===== config.mk =====
export PLATFORM = asap7
export DESIGN_NAME = port_out_demux
export DESIGN_NICKNAME = d
export VERILOG_FILES = /design/src/rtl/port_out_pkg.sv /design/src/rtl/sync_fifo.sv /design/src/rtl/port_out_demux.sv
export SDC_FILE = /design/constraint.sdc
export NUM_CORES = 1
export LEC_CHECK = 0
export BUFFER_PORTS_ARGS = -buffer_cell BUFx4_ASAP7_75t_R
export CAP_MARGIN = 40
export CELL_PAD_IN_SITES_DETAIL_PLACEMENT = 0
export CELL_PAD_IN_SITES_GLOBAL_PLACEMENT = 1
export CORE_ASPECT_RATIO = 2
export CORE_UTILIZATION = 40
export CORNER = TC
export CTS_CLUSTER_DIAMETER = 50
export DETAILED_ROUTE_END_ITERATION = 8
export PLACE_DENSITY_LB_ADDON = 0.12
export SLEW_MARGIN = 10
export SYNTH_ARGS = -nofsm -noshare
export SYNTH_HDL_FRONTEND = slang
export SYNTH_SLANG_ARGS = --single-unit

===== constraint.sdc =====
# times in ps, capacitances in fF
create_clock -name clk -period 346 [get_ports clk]
set_input_delay 69.2 -clock clk [delete_from_list [all_inputs] [get_ports clk]]
set_output_delay 69.2 -clock clk [all_outputs]
set_load 2 [all_outputs]

===== src/rtl/port_out_pkg.sv =====
// Shared port map and PBout select encodings for the processor I/O port pair.
package port_out_pkg;

    // Default port_id assignments, shared with the input-side mux
    localparam logic [7:0] ADDR_SEL   = 8'h00;
    localparam logic [7:0] ADDR_LED   = 8'h01;
    localparam logic [7:0] ADDR_DISP0 = 8'h02;
    localparam logic [7:0] ADDR_DISP1 = 8'h03;
    localparam logic [7:0] ADDR_TX    = 8'h04;
    localparam logic [7:0] ADDR_CLR   = 8'h05;

    // PBout values steering the input-port multiplexer
    typedef enum logic [1:0] {
        SEL_DATA  = 2'd0,
        SEL_BYTE0 = 2'd1,
        SEL_BYTE1 = 2'd2,
        SEL_BCD   = 2'd3
    } sel_e;

endpackage


===== src/rtl/sync_fifo.sv =====
// Single-clock FIFO with registered count; head data is gated to zero when empty.
module sync_fifo #(
    parameter int WIDTH = 8,
    parameter int DEPTH = 4
) (
    input  logic                       clk,
    input  logic                       rst,
    input  logic                       push,
    input  logic                       pop,
    input  logic [WIDTH-1:0]           din,
    output logic [WIDTH-1:0]           dout,
    output logic                       full,
    output logic                       empty,
    output logic [$clog2(DEPTH):0]     count
);

    localparam int PW = $clog2(DEPTH);

    logic [WIDTH-1:0] mem [DEPTH];
    logic [PW-1:0]    wr_ptr;
    logic [PW-1:0]    rd_ptr;
    logic             do_push;
    logic             do_pop;

    assign full    = (count == (PW+1)'(DEPTH));
    assign empty   = (count == '0);
    // A pop in the same cycle frees the slot a full FIFO would otherwise lack
    assign do_pop  = pop && !empty;
    assign do_push = push && (!full || do_pop);
    assign dout    = empty ? '0 : mem[rd_ptr];

    // Storage array; contents are only meaningful under the count, so no reset
    always_ff @(posedge clk) begin
        if (do_push) begin
            mem[wr_ptr] <= din;
        end
    end

    // Pointers and occupancy count; pointers wrap naturally modulo DEPTH
    always_ff @(posedge clk) begin
        if (rst) begin
            wr_ptr <= '0;
            rd_ptr <= '0;
            count  <= '0;
        end else begin
            if (do_push) begin
                wr_ptr <= wr_ptr + 1'b1;
            end
            if (do_pop) begin
                rd_ptr <= rd_ptr + 1'b1;
            end
            case ({do_push, do_pop})
                2'b10:   count <= count + 1'b1;
                2'b01:   count <= count - 1'b1;
                default: count <= count;
            endcase
        end
    end

endmodule


===== src/rtl/port_out_demux.sv =====
// Decodes processor OUT writes into registered output ports and a TX FIFO.
module port_out_demux #(
    parameter int         FIFO_DEPTH = 4,
    parameter logic [7:0] ADDR_SEL   = port_out_pkg::ADDR_SEL,
    parameter logic [7:0] ADDR_LED   = port_out_pkg::ADDR_LED,
    parameter logic [7:0] ADDR_DISP0 = port_out_pkg::ADDR_DISP0,
    parameter logic [7:0] ADDR_DISP1 = port_out_pkg::ADDR_DISP1,
    parameter logic [7:0] ADDR_TX    = port_out_pkg::ADDR_TX,
    parameter logic [7:0] ADDR_CLR   = port_out_pkg::ADDR_CLR
) (
    input  logic       clk,
    input  logic       rst,
    input  logic [7:0] port_id,
    input  logic [7:0] out_port,
    input  logic       write_strobe,
    output logic [1:0] PBout,
    output logic [7:0] LED,
    output logic [7:0] DISP0,
    output logic [7:0] DISP1,
    output logic       disp_upd,
    output logic [7:0] tx_data,
    output logic       tx_valid,
    input  logic       tx_ready,
    output logic       tx_full,
    output logic       overflow
);

    import port_out_pkg::*;

    logic                        wr_sel;
    logic                        wr_led;
    logic                        wr_disp0;
    logic                        wr_disp1;
    logic                        wr_tx;
    logic                        wr_clr;
    logic                        tx_pop;
    logic                        fifo_empty;
    logic [$clog2(FIFO_DEPTH):0] fifo_count;
    sel_e                        sel_next;

    assign wr_sel   = write_strobe && (port_id == ADDR_SEL);
    assign wr_led   = write_strobe && (port_id == ADDR_LED);
    assign wr_disp0 = write_strobe && (port_id == ADDR_DISP0);
    assign wr_disp1 = write_strobe && (port_id == ADDR_DISP1);
    assign wr_tx    = write_strobe && (port_id == ADDR_TX);
    assign wr_clr   = write_strobe && (port_id == ADDR_CLR);

    assign tx_valid = !fifo_empty;
    assign tx_pop   = tx_valid && tx_ready;
    assign sel_next = sel_e'(out_port[1:0]);

    // Output port registers loaded by matching processor writes
    always_ff @(posedge clk) begin
        if (rst) begin
            PBout    <= SEL_DATA;
            LED      <= '0;
            DISP0    <= '0;
            DISP1    <= '0;
            disp_upd <= 1'b0;
        end else begin
            if (wr_sel) begin
                PBout <= sel_next;
            end
            if (wr_led) begin
                LED <= out_port;
            end
            if (wr_disp0) begin
                DISP0 <= out_port;
            end
            if (wr_disp1) begin
                DISP1 <= out_port;
            end
            disp_upd <= wr_disp0 || wr_disp1;
        end
    end

    // Sticky overflow: a TX push that finds the FIFO full with no pop to make room
    always_ff @(posedge clk) begin
        if (rst) begin
            overflow <= 1'b0;
        end else if (wr_clr) begin
            overflow <= 1'b0;
        end else if (wr_tx && tx_full && !tx_pop) begin
            overflow <= 1'b1;
        end
    end

    sync_fifo #(
        .WIDTH (8),
        .DEPTH (FIFO_DEPTH)
    ) u_tx_fifo (
        .clk   (clk),
        .rst   (rst),
        .push  (wr_tx),
        .pop   (tx_pop),
        .din   (out_port),
        .dout  (tx_data),
        .full  (tx_full),
        .empty (fifo_empty),
        .count (fifo_count)
    );

endmodule

== After elaboration in Yosys (flattened, before gate mapping) ==
Memory sizes are Yosys's and may differ from the RTL's. A register that Yosys moved wholly into a read port is not among the register bits.
Index checks and enable logic that the tools add are counted.

* $add $sub $neg: 4
* Equal/unequal tests: 8
* Mux-type cells: 6
* Reductions and logical operators: 20

{| class="wikitable"
|+ Operators by type and width
! operator !! number
|-
| 8-bit by 2-bit == test with 1-bit output, second input constant || 2
|-
| 8-bit by 3-bit == test with 1-bit output, second input constant || 2
|-
| 1-bit logical AND || 11
|-
| 8-bit by 1-bit == test with 1-bit output, second input constant || 1
|-
| 8-bit zero test || 1
|-
| 8-bit 2-to-1 mux || 1
|-
| 3-bit case mux with 2 select lines || 1
|-
| 2-bit by 1-bit adder with 2-bit output, second input constant || 2
|-
| 2-bit 2-to-1 mux || 2
|-
| 3-bit by 1-bit adder with 3-bit output, second input constant || 1
|-
| 3-bit == test, second input constant || 1
|-
| 1-bit zero test || 3
|-
| 3-bit zero test || 1
|-
| 3-bit by 1-bit subtractor with 3-bit output, second input constant || 1
|-
| 2-bit by 1-bit == test with 1-bit output, second input constant || 1
|-
| 2-bit == test, second input constant || 1
|-
| 1-bit logical OR || 2
|-
| 1-bit 2-to-1 mux || 2
|-
| 2-bit nonzero test || 1
|-
| 2-bit OR reduction || 1
|}

* Flip-flop bits (word level): 35
* Bits in writable memories: 32
* Input bits: 20
* Output and inout bits: 38
* Word-level logic and storage cells: 48
* Memories: 1

{| class="wikitable"
|+ Memory list
! name !! words !! width !! read ports !! clocked after Yosys merged registers in !! write ports !! line !! text
|-
| u_tx_fifo.mem || 4 || 8 || 1 || 1 || 1 || sync_fifo.sv:19 || <nowiki>logic [WIDTH-1:0] mem [DEPTH];</nowiki>
|}

== Longest topological paths before layout ==
Gate-level depths: netlist of run 1.

* Depth in word-level cells: 8
* Gate-level depth with buffers: 8
* Depth with buffers taken out: 5

== By module ==
A second synthesis of run 1 with hierarchy kept.

* Cell total of the unflattened synthesis: 374
* Area, all modules: 47.298 um^2

{| class="wikitable"
|+ Modules (own cells, without submodules)
! module !! times used !! cells an instance !! area an instance (um^2)
|-
| sync_fifo || 1 || 231 || 29.262
|-
| port_out_demux || 1 || 143 || 18.035
|}

== Least setup slack after synthesis of run 1 ==
Ideal clock, no wire load.

* Path kind: input-to-reg
* From: input port_id[1]
* To: register u_tx_fifo.count[2]
* Library setup time: 20.5 ps
* Data arrival time: 282.3 ps
* Data required time: 325.5 ps
* Slack: 43.3 ps
* Stages on the path: 6
* Path buffers: 1
* Cell sequence: OR5x1 -> BUFx3 -> OR5x1 -> OR3x1 -> NAND2x1 -> AND4x2

* Longest elaborated chain between the ends: 5
* Elaborated cells on any way between the ends: 7

{| class="wikitable"
|+ Ends and longest elaborated chain
! item !! line !! text
|-
| from (decl) || port_out_demux.sv:13 || <nowiki>input logic [7:0] port_id,</nowiki>
|-
| 8-bit by 3-bit == test with 1-bit output * || port_out_demux.sv:45 || <nowiki>assign wr_tx = write_strobe && (port_id == ADDR_TX);</nowiki>
|-
| 1-bit logical AND * || port_out_demux.sv:45 ||
|-
| 1-bit logical AND * || sync_fifo.sv:29 || <nowiki>assign do_push = push && (!full || do_pop);</nowiki>
|-
| 2-bit by 1-bit == test with 1-bit output / 2-bit == test (equally long branches) || sync_fifo.sv:52 || <nowiki>case ({do_push, do_pop})</nowiki>
|-
| 3-bit case mux with 2 select lines / 2-bit nonzero test (equally long branches) || -- ||
|-
| to (signal assigned) || sync_fifo.sv:53 || <nowiki>2'b10: count <= count + 1'b1;</nowiki>
|-
| to (signal assigned) || sync_fifo.sv:54 || <nowiki>2'b01: count <= count - 1'b1;</nowiki>
|-
| to (signal assigned) || sync_fifo.sv:55 || <nowiki>default: count <= count;</nowiki>
|-
| to (decl) || sync_fifo.sv:14 || <nowiki>output logic [$clog2(DEPTH):0] count</nowiki>
|}

Every way passes the cells marked *; elsewhere a longest branch is shown, timed or not.
A chain may end at the register's enable or synchronous reset.

==> impl_summary.txt, run 1 <==
----------------------------------------------------
[Status]
  Run status ... finished clean

[CTS]
  CTS Hold Buffers Added ... 0
  Clock latency on the worst-skew pair ... 62 ps
  Clock tree from TritonCTS ... built
  Deepest level of the CTS H-tree ... 3
  Total clock buffers created by CTS ... 9
  CTS resizes ... 3
  Count of clock tree sinks ... 69
  Post-CTS setup buffers ... 0
  Root buffer cell ... BUFx4_ASAP7_75t_R
  Clock slew at the register clock pins of the worst setup and hold paths ... approximately 23 ps
  Buffer levels on the longest clock path ... 2

[Floorplanning]
  Placeable core region ... ~110 um2
  Total Die Area ... between 150 and 200 um2
  Rows ... 55
  I/O Pins ... 58
  Floorplan die height ... approximately 17 um
  Die W ... 9.53 um
  Initial core utilization ... 0.410

[Worst setup path]
  CP arrival ... roughly 270 ps
  Cell-by-cell listing of the critical path ... BUFx6f > NAND2x1 > OA211x2 > OA21x2 > BUFx4
  CP max FO ... 32
  Required time worst endpoint ... 277 ps
  Critical path endpoint category ... output port
  Critical path launch point type ... flop
  Largest stage delay, worst path ... 56 ps
  Kind of critical path ... flop to output port
  Slowest stage cell on the critical path ... DFFHQNx1_ASAP7_75t_R

[Run]
  Number of max-cap violations ... 0

[Final layout]
  Final Cell Area ... about 56 um2
  Share of layout cells above drive strength 1 ... 0.435
  Ant. Diodes ... 0
  Number of nets in the layout ... ~430
  Fill cell instance count of the final layout ... 598
  Final design utilization ... 0.503
  Area Overhead vs Synth ... 22.7%
  Number of non-filler instances in the completed layout ... about 530

[Route]
  Number of vias after detailed routing ... 3103
  Remaining number of nets flagged by the antenna check after routing ... 0
  DRC violations left ... 0
  M4 routed wirelength ... 50 um
  Number of iterations in the first detailed-routing pass ... 3
  Vias per cell ... ~6
  Total Wirelength ... 885 um
  M3 wire length ... 470 um
  Initial detailed-routing violation count ... 28
  Routed len/inst ... 1.68 um
  M2 Routed Length ... 335 um

[Synth]
  Cells after Synth ... 354
  Synth warn ... 1
  Xor/xnor share of the synthesized area ... 0.00707
  Adder-cell share of the synthesized area ... 0
  Synth Cell Area ... 45.4 um2
  Seq/Total Area, Yosys ... 0.443
  Distinct cell type count of the synthesized netlist ... 23
  Nets in the synthesized netlist ... 374
  Simple logic cell fraction of the synthesized area ... 0.233
  Flip-flop and latch count after synthesis ... 69
  Share of synthesized flip-flops with an asynchronous set or reset ... 0
  Post-synth top flop ... DFFHQNx1_ASAP7_75t_R
  Synthesized-area fraction occupied by ao, oa, aoi and oai cells ... 0.220
  Mean instance size in the synthesized netlist ... ~0.13 um2
  Main combinational cell family by area after synthesis ... simple AND/OR/NAND/NOR gates

[Placement]
  Worst setup slack before clock tree synthesis ... around 21 ps
  Input/output buffers ... 57
  Instance count after placement with tap cells included ... 510
  Global placer's final weighted congestion ... roughly 0.55
  Standard cell area after detailed placement ... 53.8 um2
  Total half-perimeter wirelength after legalization and detailed placement ... 652 um

[Timing]
  Worst-case setup margin in the final layout ... 11.5 ps
  Relative slew margins ... 0.750
  Unrepaired setup endpoints after global routing ... no
  Tcrit/Tclk final ... 0.967
  Hold Fails Final Rpt ... 0
  Layout Skew ... 3.64 ps
  Fmax ... 2990 MHz
  Total of endpoints with negative setup slack in the final report ... 0
  Minimum period implied by the final worst setup slack ... ~330 ps
  Setup TNS Final ... 0 ps
  Transition time at the pin with the least slew margin ... approximately 80 ps
  Number of max-slew violations in the final report ... 0

[Pwr]
  Proportion of power drawn by flip-flops and latches ... 0.528
  Power dissipated by switching net loads ... roughly 0.11 mW
  Cell Pwr Density ... 8300 nW/um2
  Fraction of power spent switching nets ... 0.241
  Part of the total power dissipated in combinational logic ... 0.126
  Design internal power ... between 0.3 and 0.4 mW
  Leakage power total ... 58.9 nW
  Max IR drop VDD ... 1.92 mV
  Share of total power in the clock network ... 0.346

[Global routing]
  Grt ovf ... 0
  Via count of the first global-routing pass ... approximately 2900
  Global-route wire length before repair ... 1410 um
  Pin count of the biggest net entering global routing ... 35
  GRT Resource Usage Total ... 0.0706

[Worst hold path]
  Class of the tightest hold or removal check ... primary input to flop

----------------------------------------------------
-- final cells by class --
class / count / area [um2] / area share
clock buffer: 14 / 1.50 / 0.0270
timing repair buffer: 70 / 7.19 / 0.129
inverter: 56 / 2.45 / 0.0440
multi-input combinational: 205 / 21.0 / 0.378
sequential: 69 / 20.1 / 0.362
clock inverter: 2 / 0.175 / 0.00314
tap: 110 / 3.21 / 0.0576
-- kinds of logic after synthesis --
logic type	count (synthesis)
XOR/XNOR	2
flip-flops	69
AO/OA/AOI/OAI	91
AND/OR/NAND/NOR	112
buffers and inverters	80
-- critical path: cells and delay by family (launching register included) --
family	cells	cell delay, ps
AO/OA/AOI/OAI	2	63
buffers and inverters	2	59
flip-flops	1	56
AND/OR/NAND/NOR	1	13
-- flip-flops by register name, indices dropped and copies added, names as in the netlist, named ones only --
name              flops
u_tx_fifo.wr_ptr      2
u_tx_fifo.count       3
u_tx_fifo.rd_ptr      2
disp_upd              1
DISP1                 8
LED                   8
u_tx_fifo.mem        32
DISP0                 8
overflow              1
PBout                 2
-- cell usage after synthesis (2+ instances only) --
cell	n	area, um2
AND2x2_ASAP7_75t_R	4	0.350
AND3x1_ASAP7_75t_R	5	0.437
AOI21x1_ASAP7_75t_R	3	0.350
BUFx2_ASAP7_75t_R	13	0.948
BUFx3_ASAP7_75t_R	11	0.962
DFFHQNx1_ASAP7_75t_R	69	20.1
INVx1_ASAP7_75t_R	56	2.45
NAND2x1_ASAP7_75t_R	76	6.65
NAND3x1_ASAP7_75t_R	3	0.481
OA211x2_ASAP7_75t_R	42	4.90
OA21x2_ASAP7_75t_R	42	4.29
OAI21x1_ASAP7_75t_R	2	0.233
OR3x1_ASAP7_75t_R	2	0.175
OR4x1_ASAP7_75t_R	7	0.714
OR5x1_ASAP7_75t_R	10	1.17
XNOR2x2_ASAP7_75t_R	2	0.321
-- stage by stage --
stage,power (mW),hold slack (ps)
final,0.462,22.2
after global routing,0.474,20.2
after CTS,0.465,21.8
after detailed placement,0.312,65.2
after global placement,0.312,65.6
after floorplan,0.288,63.9
-- power groups by stage --
stage	clock [mW]	sequential [mW]	combinational, mW
floorplan	0	0.252	0.0360
global route	0.169	0.244	0.0611
global placement	0	0.253	0.0583
finish	0.160	0.244	0.0582
CTS	0.162	0.244	0.0591
detailed placement	0	0.253	0.0587
-- final timing paths --
path	startpoint	endpoint	slack [ps]	depth (start not counted)
setup / recovery	flop	tx_data[7]	11	5
hold / removal	rst	disp_upd	22	2
setup reg to reg	u_tx_fifo.count[0]	u_tx_fifo.mem[0][6]	53	6
hold reg to reg	u_tx_fifo.mem[2][6]	u_tx_fifo.mem[2][6]	66	2
-- cell usage in the layout, fill, tap and decap left out, types with 3 or more instances in the layout --
master	n
AND2x2_ASAP7_75t_R	4
AND3x1_ASAP7_75t_R	5
AOI21x1_ASAP7_75t_R	3
BUFx3_ASAP7_75t_R	9
BUFx4_ASAP7_75t_R	66
BUFx6f_ASAP7_75t_R	4
DFFHQNx1_ASAP7_75t_R	68
INVx1_ASAP7_75t_R	56
NAND2x1_ASAP7_75t_R	76
OA211x2_ASAP7_75t_R	42
OA21x2_ASAP7_75t_R	42
OR4x1_ASAP7_75t_R	7
OR5x1_ASAP7_75t_R	10
-- per-layer routing --
layer  GRT usage  vias up  part of all wire
M7             0        -                 0
M6             0        0                 0
M5        0.0263        0             0.032
M4        0.0273       35             0.056
M3         0.153      114              0.53
M2         0.136     1664              0.38
M1             -     1290                 -
(Power assumes the default switching activity.)
==> run 2, diff against run 1 <==
Settings changed: CORE_MARGIN from default to 1.5, SETUP_SLACK_MARGIN from default to 50.0.
==> impl_summary.txt, run 2 (same netlist as run 1, synthesis figures left out) <==
----------------------------------------------------
[Status]
  Run status ... finished clean

[Worst setup path]
  Required time worst endpoint ... 277 ps (about the same)
  CP max FO ... 32 (unchanged)
  Worst r2r src ... u_tx_fifo.count[1]
  Reg-to-Reg End ... u_tx_fifo.mem[0][4]
  Cell-by-cell listing of the critical path ... BUFx10 > NAND2x1 > OA211x2 > OA21x2 > BUFx4
  Slowest stage cell on the critical path ... DFFHQNx1_ASAP7_75t_R
  Critical path endpoint category ... output port
  Critical path launch point type ... flop
  Kind of critical path ... flop to output port
  Worst Reg-to-Reg Cells ... 7 (+1)
  Largest stage delay, worst path ... 57 ps (about the same)
  Worst R2R Setup Slack ... 61 ps (+8 ps)
  CP arrival ... 261 ps (-4 ps)

[CTS]
  Buffer levels on the longest clock path ... 2 (unchanged)
  Clock tree from TritonCTS ... built
  Deepest level of the CTS H-tree ... 3 (unchanged)
  Total clock buffers created by CTS ... 9 (unchanged)
  Root buffer cell ... BUFx4_ASAP7_75t_R
  Clock latency on the worst-skew pair ... 62 ps (about the same)
  Clock slew at the register clock pins of the worst setup and hold paths ... 23 ps (about the same)
  Count of clock tree sinks ... 69 (unchanged)

[Timing]
  Number of max-slew violations in the final report ... 0 (unchanged)
  Total of endpoints with negative setup slack in the final report ... 0 (unchanged)
  Tcrit/Tclk final ... 0.955 (-0.0114)
  Setup TNS Final ... 0 ps (unchanged)
  Transition time at the pin with the least slew margin ... 61.2 ps (-18.6 ps)
  Fmax ... 3030 MHz (+1.2%)
  Final worst hold slack ... 22.9 ps (+0.650 ps)
  Minimum period implied by the final worst setup slack ... 331 ps (-3.96 ps)
  Layout Skew ... 4.43 ps (+0.793 ps)
  Hold Fails Final Rpt ... 0 (unchanged)
  Unrepaired setup endpoints after global routing ... yes
  Relative slew margins ... 0.809 (+0.0582)

[Pwr]
  Cell Pwr Density ... 8540 nW/um2 (+2.9%)
  Leakage power total ... 59.1 nW (+0.38%)
  Max IR drop VDD ... 2.34 mV (+22%)

[Final layout]
  Number of flip-flops under the largest register name ... 32 (unchanged)
  Number of non-filler instances in the completed layout ... 528 (+0.38%)
  Commonest cells after routing, fill and taps aside ... NAND2x1_ASAP7_75t_R (76), DFFHQNx1_ASAP7_75t_R (67), BUFx4_ASAP7_75t_R (66), INVx1_ASAP7_75t_R (56)
  Share of layout cells above drive strength 1 ... 0.440 (+0.00510)
  Register bank with the most flops ... u_tx_fifo.mem
  Reg area ... 20.1 um2 (about the same)
  Footprint of the multi-input gates ... 21.0 um2 (unchanged)
  Fill cell instance count of the final layout ... 617 (+3.2%)
  Leading cell type in the layout, fill and taps excluded ... NAND2x1_ASAP7_75t_R
  Ant. Diodes ... 0 (unchanged)
  Area Overhead vs Synth ... 23.3%
  Number of nets in the layout ... 433 (+0.46%)

[Route]
  DRC violations left ... 0 (unchanged)
  Total Wirelength ... 932 um (+5.3%)
  Number of vias after detailed routing ... 3169 (+2.1%)
  Remaining number of nets flagged by the antenna check after routing ... 0 (unchanged)
  Routed len/inst ... 1.77 um (+4.9%)
  Number of iterations in the first detailed-routing pass ... 2 (-1)
  Initial detailed-routing violation count ... 27 (-3.6%)
  Vias per cell ... 6.00 (+1.7%)

[Global routing]
  Global-route wire length before repair ... 1480 um (+4.8%)
  Pin count of the biggest net entering global routing ... 33 (-5.7%)
  GRT Resource Usage Total ... 0.0615 (-0.00907)
  Via count of the first global-routing pass ... 2979 (+1.3%)
  Grt ovf ... 0 (unchanged)

[Worst hold path]
  Start point of the worst hold path ... rst
  Class of the tightest hold or removal check ... primary input to flop
  Hold Path Sink ... disp_upd
  Worst hold path stage count ... 2 (unchanged)

[Placement]
  Instance count after placement with tap cells included ... 510 (unchanged)
  Total half-perimeter wirelength after legalization and detailed placement ... 678 um (+4.0%)
  Global placer's final weighted congestion ... 0.528 (-3.4%)
  Input/output buffers ... 57 (unchanged)

[Floorplanning]
  Rows ... 55 (unchanged)
  Initial core utilization ... 0.407 (-0.00295)
  Die W ... 10.5 um (+10%)
  I/O Pins ... 58 (unchanged)
  Total Die Area ... 190 um2 (+17%)
  Floorplan die height ... 18.1 um (+5.9%)
  Placeable core region ... 111 um2 (+0.72%)

[Run]
  Number of max-cap violations ... 0 (unchanged)

----------------------------------------------------
==> run 2: cell count changes in the layout (fill, tap and decap cells not counted), sizes merged <==
cell,change
BUF,+3
INV,-1
==> run 2: how the worst max path moves through the flow <==
| stage | endpoint | slack [ps] | cells past startpoint |
|---|---|---|---|
| 6_report | tx_data[6] | 15 | 5 |
| 5_1_grt | tx_data[4] | 7 | 5 |
| 4_1_cts | tx_data[4] | 15 | 5 |
| 3_5_place_dp | u_tx_fifo.mem[0][6] | 22 | 7 |
| 3_3_place_gp | u_tx_fifo.mem[1][4] | 26 | 7 |
| 2_1_floorplan | u_tx_fifo.count[2] | 48 | 6 |
==> run 2: where the power goes <==
part | total [mW] | internal (mW) | switching, mW | leakage, nW
logic | 0.0611 | 0.0342 | 0.0269 | 41.8
registers | 0.242 | 0.240 | 0.00264 | 15.0
clock network | 0.174 | 0.0910 | 0.0831 | 2.29
==> run 2: what timing repair did <==
item,in CTS,in global routing
endpoints found under the setup margin,9,20
resized for setup,7,1
setup buffers,2,0
hold buffers,0,0
pin swaps,0,1
==> run 2: per-stage QoR <==
stage | instance area, um2 | setup slack (ps) | power, mW | utilization
2_1_floorplan | 45.4 | 48.4 | 0.288 | -
3_3_place_gp | 53.6 | 25.8 | 0.313 | 0.481
3_5_place_dp | 53.6 | 21.8 | 0.313 | 0.481
4_1_cts | 55.8 | 14.7 | 0.481 | 0.501
5_1_grt | 55.9 | 6.79 | 0.491 | 0.502
6_report | 55.9 | 15.4 | 0.478 | 0.502
==> run 2: per-layer routing <==
metal	GRT usage	routed length, um
M4	0.0236	61
M5	0.0239	28
M3	0.128	479
M7	0	0
M6	0	0
M2	0.123	362
==> run 2: final cells by class <==
cell class                      count  share of cell area
Multi-Input combinational cell    205               0.376
Sequential cell                    69               0.360
Timing Repair Buffer               72               0.130
Tap cell                          110              0.0574
Inverter                           56              0.0438
Clock buffer                       15              0.0313
Clock inverter                      1             0.00182
==> run 2: critical path: cells and delay by family (launching register included) <==
family / cells / cell delay (ps)
flops: 1 / 57
buf+inv: 2 / 59
simple gates: 1 / 12
compound gates: 2 / 61
